This run uses the IHP SG13G2 PDK with a modified .lib file. The gates' delay, capacitance and power values were changed, so the results differ from those of the original IHP SG13G2. The other PDK files (.lef, .gds, wire RC) are unchanged.

<file path="config.mk">
export PLATFORM = ihp-sg13g2
export DESIGN_NAME = lcd_bus_sched
export DESIGN_NICKNAME = d
export VERILOG_FILES = /design/src/rtl/lcd_bus_pkg.sv /design/src/rtl/lcd_byte_shifter.sv /design/src/rtl/lcd_bus_sched.sv
export SDC_FILE = /design/constraint.sdc
export NUM_CORES = 1
export LEC_CHECK = 0
export ABC_CLOCK_PERIOD_IN_PS = 1400
export BUFFER_PORTS_ARGS = -buffer_cell sg13g2_buf_2
export CAP_MARGIN = 20
export CORE_MARGIN = 20
export CORE_UTILIZATION = 44
export DETAILED_ROUTE_END_ITERATION = 6
export LIB_FILES = /design/modified/sg13g2_stdcell_typ_1p20V_25C.lib
export PLACE_DENSITY = 0.67
export RECOVER_POWER = 25
export SLEW_MARGIN = 15
export SYNTH_ARGS = -nofsm -noshare
export SYNTH_HDL_FRONTEND = slang
export SYNTH_HIERARCHICAL = 1
export SYNTH_SLANG_ARGS = --single-unit
export TNS_END_PERCENT = 5
</file>
<file path="constraint.sdc">
create_clock -name clk_12_8M__12_8K -period 1.4 [get_ports clk_12_8M__12_8K]
set_clock_uncertainty 0.1 [all_clocks]
set_input_delay 0.28 -clock clk_12_8M__12_8K [delete_from_list [all_inputs] [get_ports clk_12_8M__12_8K]]
set_output_delay 0.28 -clock clk_12_8M__12_8K [all_outputs]
set_load 0.05 [all_outputs]
</file>
<file path="src/rtl/lcd_bus_pkg.sv">
// Shared types and constants for the display bus scheduler.
// Holds the FSM encoding, bus timing constants and init command ROM.
package lcd_bus_pkg;

  typedef enum logic [1:0] {
    RST_HOLD,
    INIT_LOAD,
    SHIFT,
    IDLE
  } state_t;

  localparam int LCD_BIT_CYCLES  = 2;
  localparam int LCD_BYTE_CYCLES = 16;

  localparam int INIT_ROM_LEN = 6;

  localparam logic [7:0] INIT_ROM [INIT_ROM_LEN] = '{
    8'h21, 8'hC8, 8'h06, 8'h13, 8'h20, 8'h0C
  };

endpackage

</file>
<file path="src/rtl/lcd_byte_shifter.sv">
// MSB-first byte serializer for the display bus.
// Two clocks per bit: SCLK low with data set up, then SCLK high.
module lcd_byte_shifter
  import lcd_bus_pkg::*;
(
  input  logic       clk_12_8M__12_8K,
  input  logic       Reset,
  input  logic       load,
  input  logic [7:0] byte_in,
  output logic       SCLK,
  output logic       SDIN,
  output logic       last
);

  logic [7:0] sr;
  logic [2:0] bitcnt;
  logic       phase;
  logic       active;

  // Shift register, bit counter and phase; the byte drains to zero so
  // SDIN rests low between bytes.
  always_ff @(posedge clk_12_8M__12_8K or negedge Reset) begin
    if (!Reset) begin
      sr     <= '0;
      bitcnt <= '0;
      phase  <= 1'b0;
      active <= 1'b0;
    end else if (load) begin
      sr     <= byte_in;
      bitcnt <= 3'd7;
      phase  <= 1'b0;
      active <= 1'b1;
    end else if (active) begin
      if (!phase) begin
        phase <= 1'b1;
      end else begin
        phase <= 1'b0;
        sr    <= {sr[6:0], 1'b0};
        if (bitcnt == 3'd0) active <= 1'b0;
        else                bitcnt <= bitcnt - 3'd1;
      end
    end
  end

  // Phase is only ever high while a byte is in flight.
  always_comb begin
    SCLK = phase;
    SDIN = sr[7];
    last = phase & (bitcnt == 3'd0);
  end

endmodule

</file>
<file path="src/rtl/lcd_bus_sched.sv">
// Display bus sequencer: reset pulse, init command stream, then
// round-robin sharing of the byte-serial bus between two requesters.
module lcd_bus_sched
  import lcd_bus_pkg::*;
#(
  parameter int RES_CYCLES = 8,
  parameter int INIT_LEN   = 6
) (
  input  logic       clk_12_8M__12_8K,
  input  logic       Reset,
  input  logic [1:0] req,
  input  logic [7:0] data0,
  input  logic [7:0] data1,
  input  logic       dc0,
  input  logic       dc1,
  output logic [1:0] gnt,
  output logic       done,
  output logic       ready,
  output logic       SCLK,
  output logic       SDIN,
  output logic       DnC,
  output logic       nSCE,
  output logic       nRES
);

  localparam int CW = (RES_CYCLES > 1) ? $clog2(RES_CYCLES) : 1;
  localparam int IW = $clog2(INIT_LEN + 1);

  state_t        state, state_nx;
  logic [CW-1:0] cnt, cnt_d;
  logic [IW-1:0] idx, idx_d;
  logic          ptr, ptr_d;
  logic [1:0]    gnt_d;
  logic          done_d, ready_d, dnc_d, nsce_d, nres_d;
  logic          win;
  logic          load;
  logic [7:0]    load_byte;
  logic          last;
  logic          cnt_end;
  logic          idx_end;

  assign cnt_end = (cnt == CW'(RES_CYCLES - 1));
  assign idx_end = (idx == IW'(INIT_LEN - 1));

  // Round-robin winner: a lone request wins, a tie goes away from ptr.
  always_comb begin
    win = req[1];
    if (req[0] && req[1]) win = ~ptr;
  end

  // State register.
  always_ff @(posedge clk_12_8M__12_8K or negedge Reset) begin
    if (!Reset) state <= RST_HOLD;
    else        state <= state_nx;
  end

  // Next-state logic; ready separates init bytes from requester bytes.
  always_comb begin
    state_nx = state;
    unique case (state)
      RST_HOLD:  if (cnt_end) state_nx = INIT_LOAD;
      INIT_LOAD: state_nx = SHIFT;
      SHIFT: begin
        if (last) begin
          if (!ready && !idx_end) state_nx = INIT_LOAD;
          else                    state_nx = IDLE;
        end
      end
      IDLE:      if (|req) state_nx = SHIFT;
      default:   state_nx = RST_HOLD;
    endcase
  end

  // Output and datapath next values for the registered bus/handshake.
  always_comb begin
    cnt_d     = cnt;
    idx_d     = idx;
    ptr_d     = ptr;
    gnt_d     = gnt;
    done_d    = 1'b0;
    ready_d   = ready;
    dnc_d     = DnC;
    nsce_d    = nSCE;
    nres_d    = nRES;
    load      = 1'b0;
    load_byte = win ? data1 : data0;
    unique case (state)
      RST_HOLD: begin
        cnt_d = cnt + 1'b1;
        if (cnt_end) nres_d = 1'b1;
      end
      INIT_LOAD: begin
        load      = 1'b1;
        load_byte = INIT_ROM[idx];
        dnc_d     = 1'b0;
        nsce_d    = 1'b0;
      end
      SHIFT: begin
        if (last) begin
          nsce_d = 1'b1;
          if (!ready) begin
            idx_d = idx + 1'b1;
            if (idx_end) ready_d = 1'b1;
          end else begin
            gnt_d  = 2'b00;
            done_d = 1'b1;
          end
        end
      end
      IDLE: begin
        if (|req) begin
          load   = 1'b1;
          ptr_d  = win;
          dnc_d  = win ? dc1 : dc0;
          gnt_d  = win ? 2'b10 : 2'b01;
          nsce_d = 1'b0;
        end
      end
      default: ;
    endcase
  end

  // Registered outputs and bookkeeping.
  always_ff @(posedge clk_12_8M__12_8K or negedge Reset) begin
    if (!Reset) begin
      cnt   <= '0;
      idx   <= '0;
      ptr   <= 1'b1;
      gnt   <= 2'b00;
      done  <= 1'b0;
      ready <= 1'b0;
      DnC   <= 1'b0;
      nSCE  <= 1'b1;
      nRES  <= 1'b0;
    end else begin
      cnt   <= cnt_d;
      idx   <= idx_d;
      ptr   <= ptr_d;
      gnt   <= gnt_d;
      done  <= done_d;
      ready <= ready_d;
      DnC   <= dnc_d;
      nSCE  <= nsce_d;
      nRES  <= nres_d;
    end
  end

  lcd_byte_shifter u_shifter (
    .clk_12_8M__12_8K (clk_12_8M__12_8K),
    .Reset            (Reset),
    .load             (load),
    .byte_in          (load_byte),
    .SCLK             (SCLK),
    .SDIN             (SDIN),
    .last             (last)
  );

endmodule

</file>
<file path="ihp-sg13g2_excerpts/config.mk">
# Some lines of ihp-sg13g2/config.mk
# The design's config.mk overrides what is set with ?=.
export DONT_USE_CELLS += \
sg13g2_lgcp_1 \
sg13g2_sighold \
sg13g2_slgcp_1 \
sg13g2_dfrbp_2
export IO_PLACER_V ?= Metal2
export IO_PLACER_H ?= Metal3
export MIN_ROUTING_LAYER    ?= Metal2
export MAX_ROUTING_LAYER    ?= Metal5
</file>
<file path="ihp-sg13g2_excerpts/tech.lef">
# Some lines of ihp-sg13g2/lef/sg13g2_tech.lef
LAYER Metal1
  TYPE ROUTING ;
  DIRECTION HORIZONTAL ;
  PITCH 0.42 ;
  WIDTH 0.16 ;
END Metal1
LAYER Metal2
  TYPE ROUTING ;
  DIRECTION VERTICAL ;
  PITCH 0.48 ;
  WIDTH 0.20 ;
END Metal2
LAYER Metal3
  TYPE ROUTING ;
  DIRECTION HORIZONTAL ;
  PITCH 0.42 ;
  WIDTH 0.20 ;
END Metal3
LAYER Metal4
  TYPE ROUTING ;
  DIRECTION VERTICAL ;
  PITCH 0.48 ;
  WIDTH 0.20 ;
END Metal4
LAYER Metal5
  TYPE ROUTING ;
  DIRECTION HORIZONTAL ;
  PITCH 0.42 ;
  WIDTH 0.20 ;
END Metal5
# Some lines of ihp-sg13g2/lef/sg13g2_stdcell.lef
SITE CoreSite
  CLASS CORE ;
  SIZE 0.48 BY 3.78 ;
END CoreSite
</file>
<file path="ihp-sg13g2_excerpts/setRC.tcl">
# Some lines of ihp-sg13g2/setRC.tcl
# kohm/um and pF/um, for estimates until the routed wires are extracted.
set_layer_rc -layer Metal2 -resistance 2.53519E-03 -capacitance 1.69121E-04
set_layer_rc -layer Metal3 -resistance 1.54329E-03 -capacitance 1.82832E-04
set_layer_rc -layer Metal4 -resistance 6.31424E-04 -capacitance 1.66454E-04
set_layer_rc -layer Metal5 -resistance 6.84051E-04 -capacitance 8.57431E-05
set_wire_rc -signal -resistance 2.07259E-03 -capacitance 1.73072E-04
set_wire_rc -clock -resistance 2.48603E-03 -capacitance 1.44812E-04
</file>
<file path="ihp-sg13g2_excerpts/modified/cells.lib">
/* modified .lib: these are not the original PDK's values */
/* Excerpt of the modified library that the flow read. Cells: for some kinds of gate, the type with
   the most instances after synthesis of run 1. It also covers part of the worst setup path after
   layout of run 1. Some of that path's arcs have their delay table, with only the index points near
   the path's slews and loads. Of an arc's conditions, only those that set its delay on the path are
   kept. The other tables are samples, cut to their first index points. Everything else is left out.
   */
/* /design/modified/sg13g2_stdcell_typ_1p20V_25C.lib (modified) */
library (sg13g2_stdcell_typ_1p20V_25C) {
  delay_model : table_lookup;
  capacitive_load_unit (1,pf);
  leakage_power_unit : "1pW";
  time_unit : "1ns";
  voltage_unit : "1V";
  nom_voltage : 1.2;
  power_lut_template (POWER_7x7ds1) {
    variable_1 : input_transition_time;
    variable_2 : total_output_net_capacitance;
  }
  lu_table_template (TIMING_DELAY_7x7ds1) {
    variable_1 : input_net_transition;
    variable_2 : total_output_net_capacitance;
  }
  power_lut_template (passive_POWER_7x1ds1) {
    variable_1 : input_transition_time;
  }
  cell (sg13g2_a21oi_1) {
    area : 9.072;
    cell_leakage_power : 259.863;
    pin (Y) {
      direction : "output";
      function : "!((A1*A2)+B1)";
      timing () {
        related_pin : "A1";
        timing_sense : negative_unate;
        timing_type : combinational;
        cell_rise (TIMING_DELAY_7x7ds1) {
          index_1 ("0.0186, 0.0966, 0.174");
          index_2 ("0.001, 0.0234");
          values ( \
            "0.0614524, 0.234101", \
            "0.0951686, 0.276622", \
            "0.113625, 0.312372" \
          );
        }
      }
    }
    pin (A1) {
      direction : "input";
      capacitance : 0.00286322;
      rise_capacitance : 0.00283662;
      fall_capacitance : 0.00288982;
    }
    pin (A2) {
      direction : "input";
      capacitance : 0.00289702;
      rise_capacitance : 0.00294103;
      fall_capacitance : 0.002853;
    }
    pin (B1) {
      direction : "input";
      capacitance : 0.00273438;
      rise_capacitance : 0.00280136;
      fall_capacitance : 0.0026674;
    }
  }
  cell (sg13g2_and2_1) {
    area : 9.072;
    cell_leakage_power : 156.875;
    pin (X) {
      direction : "output";
      function : "(A*B)";
      timing () {
        related_pin : "A";
        timing_sense : positive_unate;
        timing_type : combinational;
        cell_rise (TIMING_DELAY_7x7ds1) {
          index_1 ("0.0186, 0.0966, 0.174");
          index_2 ("0.001, 0.0234");
          values ( \
            "0.0716013, 0.145889", \
            "0.106366, 0.181705", \
            "0.12918, 0.205411" \
          );
        }
      }
    }
    pin (A) {
      direction : "input";
      capacitance : 0.00292394;
      rise_capacitance : 0.00292603;
      fall_capacitance : 0.00292185;
    }
    pin (B) {
      direction : "input";
      capacitance : 0.00291654;
      rise_capacitance : 0.00297792;
      fall_capacitance : 0.00285515;
    }
  }
  cell (sg13g2_buf_1) {
    area : 7.2576;
    pin (X) {
      direction : "output";
      function : "A";
      timing () {
        related_pin : "A";
        timing_sense : positive_unate;
        timing_type : combinational;
        cell_fall (TIMING_DELAY_7x7ds1) {
          index_1 ("0.0186, 0.0966");
          index_2 ("0.001, 0.0234, 0.039");
          values ( \
            "0.0421586, 0.0863128, 0.114219", \
            "0.068385, 0.113709, 0.141668" \
          );
        }
      }
    }
    pin (A) {
      direction : "input";
      capacitance : 0.00228602;
      rise_capacitance : 0.00231566;
      fall_capacitance : 0.00225639;
    }
  }
  cell (sg13g2_buf_8) {
    area : 23.5872;
    cell_leakage_power : 893.57;
    pin (X) {
      direction : "output";
      function : "A";
    }
    pin (A) {
      direction : "input";
      capacitance : 0.00865144;
      rise_capacitance : 0.00879594;
      fall_capacitance : 0.00850695;
    }
  }
  cell (sg13g2_dfrbpq_1) {
    area : 48.9888;
    cell_leakage_power : 724.933;
    pin (Q) {
      direction : "output";
      function : "IQ";
      timing () {
        related_pin : "CLK";
        timing_sense : non_unate;
        timing_type : rising_edge;
        cell_rise (TIMING_DELAY_7x7ds1) {
          index_1 ("0.0186, 0.0966");
          index_2 ("0.0234, 0.039");
          values ( \
            "0.228203, 0.272818", \
            "0.267493, 0.312228" \
          );
        }
      }
    }
    pin (CLK) {
      direction : "input";
      capacitance : 0.00351749;
      rise_capacitance : 0.00377107;
      fall_capacitance : 0.00322165;
      internal_power () {
        rise_power (passive_POWER_7x1ds1) {
          index_1 ("0.0186, 0.0966, 0.174");
          values ( \
            "0.0110468, 0.0106605, 0.0106869" \
          );
        }
      }
    }
    pin (D) {
      direction : "input";
      capacitance : 0.00180292;
      rise_capacitance : 0.0017901;
      fall_capacitance : 0.00181574;
    }
    pin (RESET_B) {
      direction : "input";
      capacitance : 0.00646006;
      rise_capacitance : 0.00647267;
      fall_capacitance : 0.00644954;
    }
    ff (IQ,IQN) {
      clear : "RESET_B'";
      clocked_on : "CLK";
      next_state : "D";
    }
  }
  cell (sg13g2_inv_1) {
    area : 5.4432;
    cell_leakage_power : 69.3035;
    pin (Y) {
      direction : "output";
      function : "!(A)";
      timing () {
        related_pin : "A";
        timing_sense : negative_unate;
        timing_type : combinational;
        cell_fall (TIMING_DELAY_7x7ds1) {
          index_1 ("0.0966, 0.174");
          index_2 ("0.001, 0.0234");
          values ( \
            "0.0313505, 0.0931015", \
            "0.0398214, 0.119997" \
          );
        }
      }
    }
    pin (A) {
      direction : "input";
      capacitance : 0.00338359;
      rise_capacitance : 0.00344466;
      fall_capacitance : 0.00332254;
    }
  }
  cell (sg13g2_mux2_1) {
    area : 18.144;
    cell_leakage_power : 527.165;
    pin (X) {
      direction : "output";
      function : "(!S*A0)+(S*A1)";
      timing () {
        related_pin : "A0";
        timing_sense : positive_unate;
        timing_type : combinational;
        cell_rise (TIMING_DELAY_7x7ds1) {
          index_1 ("0.0186, 0.0966, 0.174");
          index_2 ("0.001, 0.0234, 0.039");
          values ( \
            "0.0723191, 0.136964, 0.177597", \
            "0.104828, 0.169777, 0.210499", \
            "0.12695, 0.192716, 0.233569" \
          );
        }
      }
      internal_power () {
        related_pin : "S";
        rise_power (POWER_7x7ds1) {
          index_1 ("0.0186, 0.0966");
          index_2 ("0.001, 0.0234, 0.039");
          values ( \
            "0.00825986, 0.00860621, 0.00863123", \
            "0.00817674, 0.00850552, 0.00855867" \
          );
        }
      }
    }
    pin (A0) {
      direction : "input";
      capacitance : 0.00336447;
      rise_capacitance : 0.00341584;
      fall_capacitance : 0.00331308;
    }
    pin (A1) {
      direction : "input";
      capacitance : 0.00349038;
      rise_capacitance : 0.00354155;
      fall_capacitance : 0.00343921;
    }
    pin (S) {
      direction : "input";
      capacitance : 0.00611088;
      rise_capacitance : 0.00616687;
      fall_capacitance : 0.00605488;
    }
  }
  cell (sg13g2_nand3_1) {
    area : 9.072;
    cell_leakage_power : 146.47;
    pin (Y) {
      direction : "output";
      function : "!(A*B*C)";
      internal_power () {
        related_pin : "C";
        rise_power (POWER_7x7ds1) {
          index_1 ("0.0186, 0.0966");
          index_2 ("0.001, 0.0234");
          values ( \
            "0.0030036, 0.00301882", \
            "0.00273245, 0.00288256" \
          );
        }
      }
    }
    pin (A) {
      direction : "input";
      capacitance : 0.00262059;
      rise_capacitance : 0.00265332;
      fall_capacitance : 0.00258786;
    }
    pin (B) {
      direction : "input";
      capacitance : 0.00273864;
      rise_capacitance : 0.00283457;
      fall_capacitance : 0.0026427;
    }
    pin (C) {
      direction : "input";
      capacitance : 0.00271104;
      rise_capacitance : 0.00282123;
      fall_capacitance : 0.00260086;
    }
  }
  cell (sg13g2_nand3b_1) {
    area : 12.7008;
    pin (Y) {
      direction : "output";
      function : "!(!A_N*B*C)";
      timing () {
        related_pin : "C";
        timing_sense : negative_unate;
        timing_type : combinational;
        cell_fall (TIMING_DELAY_7x7ds1) {
          index_1 ("0.0966, 0.174");
          index_2 ("0.001, 0.0234");
          values ( \
            "0.0656207, 0.174752", \
            "0.0784861, 0.194832" \
          );
        }
      }
    }
    pin (A_N) {
      direction : "input";
      capacitance : 0.00202253;
      rise_capacitance : 0.00204979;
      fall_capacitance : 0.00199526;
    }
    pin (B) {
      direction : "input";
      capacitance : 0.00270551;
      rise_capacitance : 0.0028017;
      fall_capacitance : 0.00260932;
    }
    pin (C) {
      direction : "input";
      capacitance : 0.00272075;
      rise_capacitance : 0.00283115;
      fall_capacitance : 0.00261036;
    }
  }
  cell (sg13g2_nor2_1) {
    area : 7.2576;
    pin (Y) {
      direction : "output";
      function : "!(A+B)";
      timing () {
        related_pin : "B";
        timing_sense : negative_unate;
        timing_type : combinational;
        cell_rise (TIMING_DELAY_7x7ds1) {
          index_1 ("0.0186, 0.0966");
          index_2 ("0.001, 0.0234");
          values ( \
            "0.0361526, 0.171242", \
            "0.0594847, 0.207252" \
          );
        }
      }
    }
    pin (A) {
      direction : "input";
      capacitance : 0.00370963;
      rise_capacitance : 0.00367486;
      fall_capacitance : 0.0037444;
    }
    pin (B) {
      direction : "input";
      capacitance : 0.00356125;
      rise_capacitance : 0.00365118;
      fall_capacitance : 0.00347131;
    }
  }
  cell (sg13g2_nor3_1) {
    area : 9.072;
    cell_leakage_power : 116.003;
    pin (Y) {
      direction : "output";
      function : "!(A+B+C)";
    }
    pin (A) {
      direction : "input";
      capacitance : 0.0036734;
      rise_capacitance : 0.00362356;
      fall_capacitance : 0.00372322;
    }
    pin (B) {
      direction : "input";
      capacitance : 0.00368716;
      rise_capacitance : 0.00367543;
      fall_capacitance : 0.00369889;
    }
    pin (C) {
      direction : "input";
      capacitance : 0.00353649;
      rise_capacitance : 0.00363094;
      fall_capacitance : 0.00344203;
    }
  }
  cell (sg13g2_o21ai_1) {
    area : 9.072;
    cell_leakage_power : 168.431;
    pin (Y) {
      direction : "output";
      function : "!((A1+A2)*B1)";
      timing () {
        related_pin : "B1";
        timing_sense : negative_unate;
        timing_type : combinational;
        when : "(!A1 * A2)";
        cell_fall (TIMING_DELAY_7x7ds1) {
          index_1 ("0.0186, 0.0966");
          index_2 ("0.001, 0.0234, 0.039");
          values ( \
            "0.0409135, 0.168064, 0.254178", \
            "0.0687671, 0.220973, 0.308382" \
          );
        }
      }
    }
    pin (A1) {
      direction : "input";
      capacitance : 0.00384357;
      rise_capacitance : 0.00394917;
      fall_capacitance : 0.00373797;
    }
    pin (A2) {
      direction : "input";
      capacitance : 0.00380828;
      rise_capacitance : 0.0040214;
      fall_capacitance : 0.00359517;
    }
    pin (B1) {
      direction : "input";
      capacitance : 0.00365898;
      rise_capacitance : 0.00376157;
      fall_capacitance : 0.00355639;
    }
  }
  cell (sg13g2_xnor2_1) {
    area : 14.5152;
    cell_leakage_power : 200.61;
    pin (Y) {
      direction : "output";
      function : "!(A^B)";
      timing () {
        related_pin : "A";
        timing_sense : non_unate;
        timing_type : combinational;
        cell_rise (TIMING_DELAY_7x7ds1) {
          index_1 ("0.0186, 0.0966");
          index_2 ("0.001, 0.0234");
          values ( \
            "0.0516763, 0.177094", \
            "0.0778409, 0.207654" \
          );
        }
      }
    }
    pin (A) {
      direction : "input";
      capacitance : 0.00590288;
      rise_capacitance : 0.00593773;
      fall_capacitance : 0.00586803;
    }
    pin (B) {
      direction : "input";
      capacitance : 0.00534273;
      rise_capacitance : 0.00536509;
      fall_capacitance : 0.00532036;
    }
  }
}
</file>
# results with the modified .lib
# --- Word level (Yosys, flattened, before mapping) ---
# Memories as Yosys holds them, arrays and structs flattened.
# Cells that the tools add are included.
word_totals:
  ff_bits: 29
  romBits: 64
  input_bits: 22
  out_inout_bits: 9
  word_cells: 97
  memories: 1
mem_list:
  columns: ["name", "words", "width", "rd", "rd_ports_with_merged_regs", "write_ports", "line_no", "source"]
  rows:
  - ["(no name shown)", 8, 8, 1, 0, 0, "lcd_bus_sched.sv:94", "load_byte = INIT_ROM[idx];"]
classes:
  n_addsub: 3
  order_cmp: 1
  n_eq_ne: 10
  n_mux: 42
  n_bitwise: 4
  reduce_logical: 22
ops:
  columns: ["cell", "count"]
  rows:
  - ["two-way mux 8 bit", 7]
  - ["two-way mux 1 bit", 18]
  - ["two-way mux 2 bit", 8]
  - ["two-way mux 3 bit", 4]
  - ["AND reduction 3 bit", 4]
  - ["inequality test 2 bit, second input constant", 5]
  - ["AND reduction 2 bit", 5]
  - ["one-hot mux 2 bit (4 select lines)", 1]
  - ["nonzero test 2 bit", 4]
  - ["adder 3 x 1 -> 3 bit, second input constant", 2]
  - ["== test 3 bit, second input constant", 2]
  - ["== test 2 bit, second input constant", 2]
  - ["greater-or-equal comparator 4 bit, second input constant", 1]
  - ["inverter 3 -> 4 bit", 1]
  - ["one-hot mux 1 bit (2 select lines)", 2]
  - ["one-hot mux 2 bit (2 select lines)", 1]
  - ["AND reduction 4 bit", 1]
  - ["zero test 3 bit", 1]
  - ["one-hot mux 1 bit (3 select lines)", 1]
  - ["nonzero test 3 bit", 1]
  - ["subtractor 3 x 1 -> 3 bit, second input constant", 1]
  - ["== test 2 x 1 -> 1 bit, second input constant", 1]
  - ["logical AND 1 bit", 2]
  - ["zero test 1 bit", 2]
  - ["4 further kinds", 5]

# --- Longest topological paths before layout ---
# Gate-level depths: netlist of run 1.
logic_depth:
  ltp_word: 6
  depth_mapped: 7
  depth_no_buf: 6

# --- Modules after synthesis ---
# Netlist of run 1, hierarchy kept.
by_module_without_submodules:
  columns: ["mod", "n_inst", "cells_each", "area_each_um2", "seq_area_each_um2"]
  rows:
  - ["lcd_bus_sched", 1, 103, 1636.6, 783.8]
  - ["lcd_byte_shifter", 1, 49, 1106.8, 636.9]

# --- Worst setup path before layout of run 1 ---
# OpenSTA, ideal clock, no wires.
synth_timing:
  path_type: "register to register"
  start: "register u_shifter.phase, in the netlist u_shifter/SCLK"
  end: "register idx[2]"
  setup_time_ps: 128
  arrival_time_ps: 1081
  required_time_ps: 1172
  slack_ps: 90
  stages_incl_launch_ff: 7
  n_path_buf: 0
  synth_period_minus_slack_ps: 1310
  cell_sequence: "dfrbpq_1 -> inv_1 -> nor4_2 -> nand3b_1 -> nor2_2 -> and3_1 -> xnor2_1"
synth_via:
  elab_chain_cells: 2
synth_lines:
  columns: ["element", "line_no", "source"]
  rows:
  - ["start, declared", "lcd_byte_shifter.sv:17", "logic phase;"]
  - ["start signal, assigned", "lcd_byte_shifter.sv:26", "phase <= 1'b0;"]
  - ["start signal, assigned", "lcd_byte_shifter.sv:31", "phase <= 1'b0;"]
  - ["start signal, assigned", "lcd_byte_shifter.sv:35", "phase <= 1'b1;"]
  - ["bitwise AND 1 bit", "lcd_byte_shifter.sv:49", "last = phase & (bitcnt == 3'd0);"]
  - ["net last", "lcd_bus_sched.sv:38", "logic last;"]
  - ["AND reduction 3 bit (no line)", null, null]
  - ["end signal, assigned", "lcd_bus_sched.sv:137", "idx <= idx_d;"]
  - ["end, declared", "lcd_bus_sched.sv:31", "logic [IW-1:0] idx, idx_d;"]
# The timed path passes the listed nets, and every way through them passes these cells.
# A chain may end at the register's enable or synchronous reset.

# --- Final worst setup path of run 1 ---
layout_timing:
  start: "register u_shifter.phase, in the netlist u_shifter/SCLK"
  end: "register gnt[0]"
layout_via:
  elab_chain_cells: 3
layout_lines:
  columns: ["element", "line_no", "source"]
  rows:
  - ["bitwise AND 1 bit", "lcd_byte_shifter.sv:49", null]
  - ["net last", "lcd_bus_sched.sv:38", null]
  - ["inequality test 2 bit (no line)", null, null]
  - ["AND reduction 4 bit (no line)", null, null]
  - ["end signal, assigned", "lcd_bus_sched.sv:139", "gnt <= gnt_d;"]
  - ["end, declared", "lcd_bus_sched.sv:16", "output logic [1:0] gnt,"]
# The timed path passes the listed nets, and every way through them passes these cells.

# --- Cells and area after synthesis of run 1, for the excerpt's cell types ---
synth_cell_usage:
  columns: ["lib_cell", "count", "total_area_um2"]
  rows:
  - ["dfrbpq_1", 29, 1420.7]
  - ["mux2_1", 17, 308.4]
  - ["nand3_1", 16, 145.2]
  - ["o21ai_1", 12, 108.9]
  - ["inv_1", 9, 49.0]
  - ["nor3_1", 8, 72.6]
  - ["nor2_1", 6, 43.5]
  - ["xnor2_1", 5, 72.6]
  - ["nand3b_1", 4, 50.8]
  - ["a21oi_1", 4, 36.3]
  - ["and2_1", 3, 27.2]
  - ["buf_8", 2, 47.2]
  - ["buf_1", 1, 7.3]
  - ["other types (13)", 36, 353.8]
  - ["total", 152, 2743.3]

# --- Cell delays on the worst setup path of the routed design of run 1 ---
# With extracted wires. A load is pins plus wire; the timer also models wire resistance, so a delay can differ from the table's value at that load.
layout_path_start:
  path_type: "register to register"
  launch_clk_at_ns: 0.1674
layout_path_arcs:
  columns: ["lib_cell", "pins", "edge_in_out", "wire_delay_in_ns", "input_transition_ns", "fanout", "output_load_pF", "cell_delay_ns"]
  rows:
  - ["dfrbpq_1", "CLK -> Q", "rise -> rise", 0.0000, 0.0302, 5, 0.0262, 0.2419]
  - ["inv_1", "A -> Y", "rise -> fall", 0.0003, 0.1155, 1, 0.0075, 0.0526]
  - ["nor4_2", "C -> Y", "fall -> rise", 0.0000, 0.0361, 2, 0.0082, 0.1429]
  - ["nand3b_1", "C -> Y", "rise -> fall", 0.0001, 0.1342, 2, 0.0104, 0.1192]
  - ["buf_1", "A -> X", "fall -> fall", 0.0001, 0.0915, 4, 0.0196, 0.1041]
  - ["nor2_1", "B -> Y", "fall -> rise", 0.0002, 0.0557, 3, 0.0155, 0.1383]
  - ["nand3b_1", "A_N -> Y", "rise -> rise", 0.0003, 0.1475, 1, 0.0069, 0.0921]
  - ["o21ai_1", "B1 -> Y", "rise -> fall", 0.0001, 0.0394, 1, 0.0026, 0.0582]
layout_path_end:
  arrival_time_ns: 1.1178
  required_time_ns: 1.3388
  slack_ns: 0.2209

# results with the modified .lib
==> run_results.csv, run 1 <==
group,metric,value,unit
critical_path,reg2reg_to,"gnt[0]$_DFFE_PN0P_",
die,fp-row-count,20,
sta,fmax,848,MHz
drt,drt_iter0_markers,67,
sta,rsz0062_at_grt,"no",
grt,grt_max_degree,9,
yosys,yosysWarnings,4,
clock_tree,numCtsBuffers,9,
placement,pre_cts_ws,162,ps
critical_path,worstSetupPathType,"register to register",
sta,slew_viol_final,0,
drt,wl_metal4,73,um
critical_path,r2r-start,"u_shifter/SCLK$_DFFE_PN0P_",
final_layout,multi_input_area,1200,um2
power_and_ir_drop,pwr_density_cell,514,nW/um2
clock_tree,postCtsSetupRepairBufs,0,
grt,antenna_found_initial,0,
critical_path,worstSetupEndpointType,"register",
die,core_area,5950,um2
drt,wl_metal3,2260,um
critical_path,r2r_slack,220,ps
final_layout,post-route-util,53.8,%
sta,finalHoldViolations,0,
clock_tree,insertion_delay,170,ps
die,num_tap_cells,0,
placement,place_congestion,0.541,
yosys,synth_area,2740,um2
clock_tree,cts_hold_buf,0,
grt,grt_overflow,0,
grt,grt_pass1_wl,7960,um
min_path,hold_depth,1,
die,dieHeight,119,um
min_path,hold_path_class,"register to register",
clock_tree,clockBufferDepth,2,
critical_path,arrival,1120,ps
grt,grtUsageTotal,5.22,%
yosys,synth_area_per_cell,18.0,um2
critical_path,cp_max_fo,5,
power_and_ir_drop,power,1.65,mW
sta,worst_pin_slew,218,ps
yosys,synthesis.nets,174,
yosys,postSynthCellCount,152,
final_layout,drive_gt1_share,22.9,%
final_layout,num_antenna_cells,0,
drt,top_layer,"Metal4",
drt,remaining_drc_errors,0,
sta,finalSetupViolations,0,
drt,routedWlPerCell,24.6,um
status,status,"complete, no violations",
drt,drt-total-wl,4950,um
critical_path,critPathRequiredTime,1340,ps
final_layout,fin_nets,222,
run,max-cap-violations,0,
placement,hpwlAfterDp,3960,um
critical_path,crit_path_end,"gnt[0]$_DFFE_PN0P_",
final_layout,synthToLayoutAreaGrowth,16.6,%
clock_tree,cts.sinks,29,
grt,grt_pass1_vias,1312,
drt,drtPass1Iterations,4,
drt,drtAntennaViolNets,0,
yosys,ys_ff_latch,29,
sta,fin_ws,221,ps
clock_tree,postCtsResizedCells,0,
final_layout,fill_cells,331,
final_layout,seqCellArea,1420,um2
die,ios,31,
sta,fin_crit_sh,84.2,%
die,die_x,119,um
clock_tree,htreeDepth,3,
critical_path,cp-start-kind,"register",
critical_path,crit_start,"u_shifter/SCLK$_DFFE_PN0P_",
power_and_ir_drop,power.leakage,235,nW
die,die_area,14200,um2
power_and_ir_drop,ir_worst_vdd,5.85,mV
clock_tree,clockRootBuffer,"buf_4",
yosys,ys_types,26,
clock_tree,clk_pin_slew,30,ps
die,initial_core_util,46.1,%
drt,wl_metal2,2620,um
sta,drv_fanout,0,
placement,portBuffers,30,
sta,fin_setup_tns,0,ps
sta,slew_headroom,91.3,%
drt,vias,1198,
sta,finalCriticalPeriod,1180,ps
clock_tree,cts_tree,"built",
critical_path,r2r_cells,7,
yosys,ys_seq_area_share,51.8,%
drt,viasPerCell,5.96,
-- stage by stage --
stage	std cells	area [um2]	hold slack (ps)
finish	201	3200	186
global route	201	3200	190
CTS	201	3200	186
detailed placement	189	3030	166
global placement	189	3030	163
floorplan	152	2740	166
-- final cells by class --
type                            count  area share [%]
Inverter                            9            1.53
Clock buffer                       12            5.45
Multi-Input combinational cell    110            37.7
Sequential cell                    29            44.4
Timing Repair Buffer               41            10.9
-- cell usage after synthesis --
cell type  number  area (um2)
nand2_2         1        10.9
buf_8           2        47.2
mux2_1         17         308
nor2_2          2        21.8
nand2_1        15         109
nor2_1          6        43.5
inv_1           9        49.0
nand4_1         1        10.9
and2_1          3        27.2
nor4_2          1        21.8
a22oi_1         1        10.8
a21oi_1         4        36.3
and3_1          1        12.7
nand2b_1        6        54.4
nand3_1        16         145
xor2_1          2        29.0
nor2b_1         2        18.1
buf_4           1        14.5
dfrbpq_1       29        1420
o21ai_1        12         109
buf_1           1        7.26
nand2b_2        1        14.5
xnor2_1         5        72.6
a21o_1          2        25.4
nor3_1          8        72.6
nand3b_1        4        50.8
-- registers in the layout (all words and copies together), names as in the netlist, 2 cells and up --
signal and flops:
cnt 3, u_shifter/sr 8, idx 3, u_shifter/bitcnt 3
gnt 2, state 2
-- kinds of logic (layout without fill, tap and decap cells) --
group	count (synthesis)	after routing	share of synthesized area, %
compound gates	19	19	6.61
xor+xnor	7	7	3.70
buf+inv	13	62	4.30
flops	29	29	51.8
mux	17	17	11.2
simple gates	67	67	22.4
-- layer usage --
layer | vias up | track usage, %
Metal5 | - | 0
Metal4 | 0 | 0.205
Metal3 | 17 | 8.20
Metal2 | 537 | 13.2
Metal1 | 644 | -
-- worst max-delay path, stage by stage, from the launching register on --
cell and delay, ps:
dfrbpq_1 240, inv_1 50, nor4_2 140, nand3b_1 120, buf_1 100, nor2_1 140, nand3b_1 90, o21ai_1 60
-- where the power goes --
part / internal [mW] / switching (mW)
logic: 0.0274 / 0.0342
registers: 1.10 / 0
clock network: 0.253 / 0.226
total: 1.38 / 0.260
-- layout by cell type, fill, tap and decap left out, drive strengths merged, types with 2 or more instances in the layout --
cell type / count
buf: 53
dfrbpq: 29
mux2: 17
nand3: 16
nand2: 16
o21ai: 12
inv: 9
nor3: 8
nor2: 8
nand2b: 7
xnor2: 5
a21oi: 4
nand3b: 4
and2: 3
nor2b: 2
a21o: 2
xor2: 2
-- worst min-delay path by stage --
stage	start	endpoint	slack, ps
3_3_place_gp	nRES$_DFFE_PN0P_	nRES$_DFFE_PN0P_	160
5_1_grt	req[0]	ptr$_DFFE_PN1P_	190
2_1_floorplan	cnt[2]$_DFFE_PN0P_	cnt[2]$_DFFE_PN0P_	170
4_1_cts	nRES$_DFFE_PN0P_	nRES$_DFFE_PN0P_	190
6_report	nRES$_DFFE_PN0P_	nRES$_DFFE_PN0P_	190
3_5_place_dp	nRES$_DFFE_PN0P_	nRES$_DFFE_PN0P_	170
No activity file was read; power rests on OpenSTA's default activity.
==> run 2, diff against run 1 <==
--- a/config.mk
+++ b/config.mk
@@ -5,14 +5,14 @@
 export SDC_FILE = /design/constraint.sdc
 export NUM_CORES = 1
 export LEC_CHECK = 0
-export ABC_CLOCK_PERIOD_IN_PS = 1400
+export ABC_CLOCK_PERIOD_IN_PS = 1000
 export BUFFER_PORTS_ARGS = -buffer_cell sg13g2_buf_2
 export CAP_MARGIN = 20
 export CORE_MARGIN = 20
 export CORE_UTILIZATION = 44
 export DETAILED_ROUTE_END_ITERATION = 6
 export LIB_FILES = /design/modified/sg13g2_stdcell_typ_1p20V_25C.lib
-export PLACE_DENSITY = 0.67
+export PLACE_DENSITY = 0.69
 export RECOVER_POWER = 25
 export SLEW_MARGIN = 15
 export SYNTH_ARGS = -nofsm -noshare
==> constraint.sdc (replaced) <==
create_clock -name clk_12_8M__12_8K -period 1 [get_ports clk_12_8M__12_8K]
set_clock_uncertainty 0.1 [all_clocks]
set_input_delay 0.2 -clock clk_12_8M__12_8K [delete_from_list [all_inputs] [get_ports clk_12_8M__12_8K]]
set_output_delay 0.2 -clock clk_12_8M__12_8K [all_outputs]
set_load 0.05 [all_outputs]
# results with the modified .lib
==> run_results.csv, run 2 (synthesis gave the netlist of run 1 again) <==
group,metric,value,unit
status,status,"finished, violations left",
status,violations,"negative setup slack",
placement,portBuffers,30,
clock_tree,clockRootBuffer,"buf_4",
drt,drt-total-wl,5220,um
power_and_ir_drop,ir_worst_vdd,7.77,mV
sta,fmax,950,MHz
sta,slew_viol_final,0,
grt,grt_pass1_wl,8620,um
critical_path,worst_path_max_delay_cell,"dfrbpq_2",
clock_tree,clk_pin_slew,30,ps
critical_path,reg2reg_to,"idx[2]$_DFFE_PN0P_",
drt,wl_metal3,2350,um
die,die_x,119,um
critical_path,cp-start-kind,"register",
drt,remaining_drc_errors,0,
critical_path,cpPeakStageDelay,190,ps
sta,worst_pin_slew,232,ps
final_layout,largest_register_ffs,8,
critical_path,crit_start,"u_shifter/bitcnt[0]$_DFFE_PN0P_",
critical_path,crit_path_end,"idx[2]$_DFFE_PN0P_",
critical_path,crit_chain,"nor4_2 -> nand3b_1 -> buf_4 -> nor2_2 -> and3_1 -> xnor2_1",
run,max-cap-violations,0,
sta,fin_ws,-52.5,ps
clock_tree,postCtsSetupRepairBufs,0,
critical_path,worstSetupEndpointType,"register",
die,dieHeight,119,um
clock_tree,htreeDepth,3,
sta,finalHoldViolations,0,
clock_tree,numCtsBuffers,9,
die,core_area,5950,um2
drt,vias,1276,
final_layout,top_register,"u_shifter/sr",
sta,rsz0062_at_grt,"yes",
drt,top_layer,"Metal4",
drt,routedWlPerCell,23.4,um
grt,grt_max_degree,9,
placement,place_congestion,0.541,
drt,viasPerCell,5.72,
grt,antenna_found_initial,0,
grt,grtUsageTotal,5.73,%
drt,drt_iter0_markers,61,
critical_path,cp_max_fo,4,
die,die_area,14200,um2
clock_tree,cts_tree,"built",
clock_tree,insertion_delay,170,ps
placement,hpwlAfterDp,4070,um
die,initial_core_util,46.1,%
die,num_tap_cells,0,
die,fp-row-count,20,
final_layout,final_cells,223,
critical_path,worstSetupPathType,"register to register",
critical_path,arrival,990,ps
sta,finalSetupViolations,3,
drt,drtPass1Iterations,4,
power_and_ir_drop,pwr_density_cell,673,nW/um2
min_path,hold_path_class,"primary input to register",
clock_tree,cts.sinks,29,
drt,wl_metal4,74,um
final_layout,num_antenna_cells,0,
final_layout,drive_gt1_share,27.4,%
sta,slew_headroom,90.7,%
sta,drv_fanout,0,
die,ios,31,
placement,pre_cts_ws,-81.0,ps
drt,wl_metal2,2790,um
final_layout,layout_common_cells,"buf_1 (29), buf_2 (29), dfrbpq_1 (25)",
final_layout,fin_nets,244,
power_and_ir_drop,power.leakage,218,nW
critical_path,critPathRequiredTime,940,ps
critical_path,r2r-start,"u_shifter/bitcnt[0]$_DFFE_PN0P_",
sta,finalCriticalPeriod,1050,ps
drt,drtAntennaViolNets,0,
sta,fin_crit_sh,105,%
critical_path,r2r_slack,-50,ps
grt,grt_overflow,0,
placement,dp_cells,211,
final_layout,synthToLayoutAreaGrowth,25.3,%
critical_path,r2r_cells,6,
clock_tree,clockBufferDepth,2,
grt,grt_pass1_vias,1395,
final_layout,fill_cells,335,
## run 2: cell types whose count changed in the layout (fill, tap and decap cells not counted), moves of 2 or more
cell	change
buf_1	+17
dfrbpq_1	-4
dfrbpq_2	+4
buf_4	+3
and2_1	-2
and2_2	+2
buf_8	+2
## run 2: timing repair
item                                    in CTS  in global routing
gates resized for setup                      4                  7
endpoints found under the setup margin       8                 17
pin swaps                                    1                  6
cloned                                       0                  0
hold buffers                                 0                  0
## run 2: worst min path at each step
stage                               endpoint  cells after the start  slack, ps                from
final                        ptr$_DFFE_PN1P_                      3        130              req[0]
after detailed placement    nRES$_DFFE_PN0P_                      1        160    nRES$_DFFE_PN0P_
after CTS                    ptr$_DFFE_PN1P_                      3        120              req[0]
after floorplan           cnt[2]$_DFFE_PN0P_                      1        170  cnt[2]$_DFFE_PN0P_
after global routing         ptr$_DFFE_PN1P_                      3        140              req[0]
after global placement      nRES$_DFFE_PN0P_                      1        160    nRES$_DFFE_PN0P_
## run 2: report_power, final
| group | switching (mW) | internal, mW |
|---|---|---|
| Clock | 0.318 | 0.354 |
| Sequential | 0 | 1.55 |
| Combinational | 0.0508 | 0.0451 |
## run 2: final cells by class
cell class / count / area [um2] / area share, %
inverter: 9 / 50.8 / 1.48
multi-input combinational: 110 / 1220 / 35.5
clock buffer: 12 / 174 / 5.07
sequential: 29 / 1430 / 41.5
timing repair buffer: 63 / 564 / 16.4
## run 2: through the flow
stage               cell area (um2)  hold WS, ps  total power, mW  util, %  TNS [ps]
floorplan                      2750          166             1.60        -     -1370
global placement               3230          164             1.65     54.3      -435
detailed placement             3230          165             1.65     54.3      -750
CTS                            3410          124             2.33     57.3      -162
global route                   3440          141             2.40     57.8      -410
finish                         3440          129             2.32     57.8      -125
## run 2: layer usage
layer | up-vias | track usage (%)
Metal1 | 691 | -
Metal2 | 569 | 14.7
Metal5 | - | 0
Metal3 | 16 | 8.94
Metal4 | 0 | 0
## run 2: worst max-delay path: cells and delay by family, from the launching register on
family	cells	cell delay, ps
AND/OR/NAND/NOR	4	470
XOR/XNOR	1	90
buffers and inverters	1	80
flip-flops	1	190
==> run 3, diff against run 2 <==
--- a/config.mk
+++ b/config.mk
@@ -8,11 +8,12 @@
 export ABC_CLOCK_PERIOD_IN_PS = 1000
 export BUFFER_PORTS_ARGS = -buffer_cell sg13g2_buf_2
 export CAP_MARGIN = 20
+export CORE_ASPECT_RATIO = 1.2
 export CORE_MARGIN = 20
-export CORE_UTILIZATION = 44
+export CORE_UTILIZATION = 45
 export DETAILED_ROUTE_END_ITERATION = 6
 export LIB_FILES = /design/modified/sg13g2_stdcell_typ_1p20V_25C.lib
-export PLACE_DENSITY = 0.69
+export PLACE_DENSITY = 0.71
 export RECOVER_POWER = 25
 export SLEW_MARGIN = 15
 export SYNTH_ARGS = -nofsm -noshare
# results with the modified .lib
==> run_results.csv, run 3 (synthesis gave the netlist of run 1 again) <==
group,metric,value,unit
status,status,"finished, violations left",
status,violations,"negative setup slack",
die,fp-row-count,21,
die,die_area,14000,um2
sta,fin_crit_sh,108,%
drt,viasPerCell,5.79,
clock_tree,cts.sinks,29,
clock_tree,htreeDepth,3,
critical_path,critPathRequiredTime,950,ps
power_and_ir_drop,power,2.32,mW
grt,grt_pass1_wl,8390,um
final_layout,post-route-util,60.6,%
final_layout,layout_commonest_cell,"buf_2",
placement,pre_cts_ws,-99.0,ps
sta,drv_fanout,0,
critical_path,crit_family,"simple AND/OR/NAND/NOR gates",
power_and_ir_drop,power.leakage,194,nW
sta,finalSetupViolations,5,
sta,rsz0062_at_grt,"yes",
critical_path,reg2reg_to,"idx[2]$_DFFE_PN0P_",
sta,finalHoldViolations,0,
critical_path,r2r_slack,-80,ps
clock_tree,cts_tree,"built",
clock_tree,clockBufferDepth,2,
grt,grt_overflow,0,
sta,fin_ws,-78.7,ps
clock_tree,clk_pin_slew,30,ps
sta,fin_setup_tns,-235,ps
min_path,hold_depth,3,
die,core_area,5640,um2
grt,antenna_found_initial,0,
drt,routedWlPerCell,24.3,um
final_layout,synthToLayoutAreaGrowth,24.7,%
die,num_tap_cells,0,
sta,slew_viol_final,0,
run,max-cap-violations,0,
die,initial_core_util,48.6,%
grt,grt_pass1_vias,1340,
drt,drtAntennaViolNets,0,
drt,remaining_drc_errors,0,
power_and_ir_drop,ir_worst_vdd,9.88,mV
critical_path,r2r_cells,6,
sta,worst_pin_slew,211,ps
sta,fmax,927,MHz
critical_path,cp-start-kind,"register",
sta,finalCriticalPeriod,1080,ps
min_path,hold_path_class,"primary input to register",
critical_path,crit_start,"u_shifter/bitcnt[0]$_DFFE_PN0P_",
min_path,hp-start,"req[0]",
final_layout,top_register,"u_shifter/sr",
critical_path,crit_chain,"nor4_2 -> nand3b_1 -> buf_2 -> nor2_2 -> and3_1 -> xnor2_1",
critical_path,worstSetupPathType,"register to register",
min_path,min_to,"ptr$_DFFE_PN1P_",
critical_path,arrival,1030,ps
grt,grtUsageTotal,5.64,%
die,dieHeight,126,um
clock_tree,insertion_delay,170,ps
critical_path,worst_path_max_delay_cell,"nor4_2",
power_and_ir_drop,pwr_density_cell,678,nW/um2
clock_tree,clockRootBuffer,"buf_4",
grt,grt_max_degree,9,
critical_path,cp_max_fo,2,
placement,place_congestion,0.563,
final_layout,drive_gt1_share,30.2,%
placement,hpwlAfterDp,4340,um
die,ios,31,
drt,drt_iter0_markers,58,
final_layout,fin_nets,243,
critical_path,worstSetupEndpointType,"register",
die,die_x,111,um
drt,drtPass1Iterations,4,
critical_path,r2r-start,"u_shifter/bitcnt[0]$_DFFE_PN0P_",
clock_tree,postCtsSetupRepairBufs,0,
clock_tree,numCtsBuffers,9,
final_layout,num_antenna_cells,0,
critical_path,cpPeakStageDelay,200,ps
critical_path,path_buf_inv,1,
sta,hold_ws,130,ps
final_layout,layout_common_cells,"buf_2 (37), dfrbpq_1 (25), buf_1 (23)",
sta,slew_headroom,91.6,%
drt,vias,1285,
drt,drt-total-wl,5400,um
placement,portBuffers,30,
final_layout,largest_register_ffs,8,
==> run 3: cell count changes in the layout (fill, tap and decap cells not counted) <==
| cell | previous run | this run |
|---|---|---|
| buf_2 | 29 | 37 |
| buf_1 | 29 | 23 |
| buf_4 | 15 | 13 |
| and2_1 | 1 | 2 |
| and2_2 | 2 | 1 |
| buf_8 | 2 | 1 |
| nand2_1 | 14 | 13 |
| nand2_2 | 2 | 3 |
| nor2b_1 | 2 | 1 |
| nor2b_2 | 0 | 1 |
==> run 3: what timing repair did <==
action                     in CTS  in global routing
resized for setup               5                 11
hold buffers                    0                  0
cloned                          0                  0
setup endpoints to repair      11                 19
pin swaps                       1                  3
hold endpoints to repair        0                  0
==> run 3: how the worst max path moves through the flow <==
stage	end	cells past startpoint	slack, ps
2_1_floorplan	idx[2]$_DFFE_PN0P_	6	-160
3_3_place_gp	gnt[0]$_DFFE_PN0P_	6	-60
3_5_place_dp	u_shifter/sr[1]$_DFFE_PN0P_	6	-100
4_1_cts	idx[2]$_DFFE_PN0P_	6	-70
5_1_grt	idx[2]$_DFFE_PN0P_	6	-140
6_report	idx[2]$_DFFE_PN0P_	6	-80
==> run 3: final cells by class <==
cell class                      count  area [um2]
Clock buffer                       12         174
Multi-Input combinational cell    110        1230
Inverter                            9        50.8
Timing Repair Buffer               62         541
Fill cell                         316        2220
Sequential cell                    29        1430
==> run 3: report_power, final <==
| group | switching, mW | internal, mW |
|---|---|---|
| sequential | 0 | 1.55 |
| clock | 0.324 | 0.354 |
| combinational | 0.0507 | 0.0421 |
| total | 0.375 | 1.94 |
==> run 3: worst reg2reg max path, stage delays in order (launching register included) <==
cell	delay [ps]
dfrbpq_2	190
nor4_2	200
nand3b_1	110
buf_2	80
nor2_2	50
and3_1	130
xnor2_1	80
==> run 3: metal layers <==
metal | wire length [um] | up-vias | track usage, %
Metal4 | 71 | 4 | 0
Metal2 | 2930 | 574 | 14.4
Metal1 | - | 688 | -
Metal3 | 2390 | 19 | 8.82
Metal5 | 9 | - | 0
==> run 3: per-stage QoR <==
stage | instances | area (um2)
detailed placement | 210 | 3210
floorplan | 152 | 2750
global route | 222 | 3420
CTS | 222 | 3390
global placement | 210 | 3210
finish | 222 | 3420
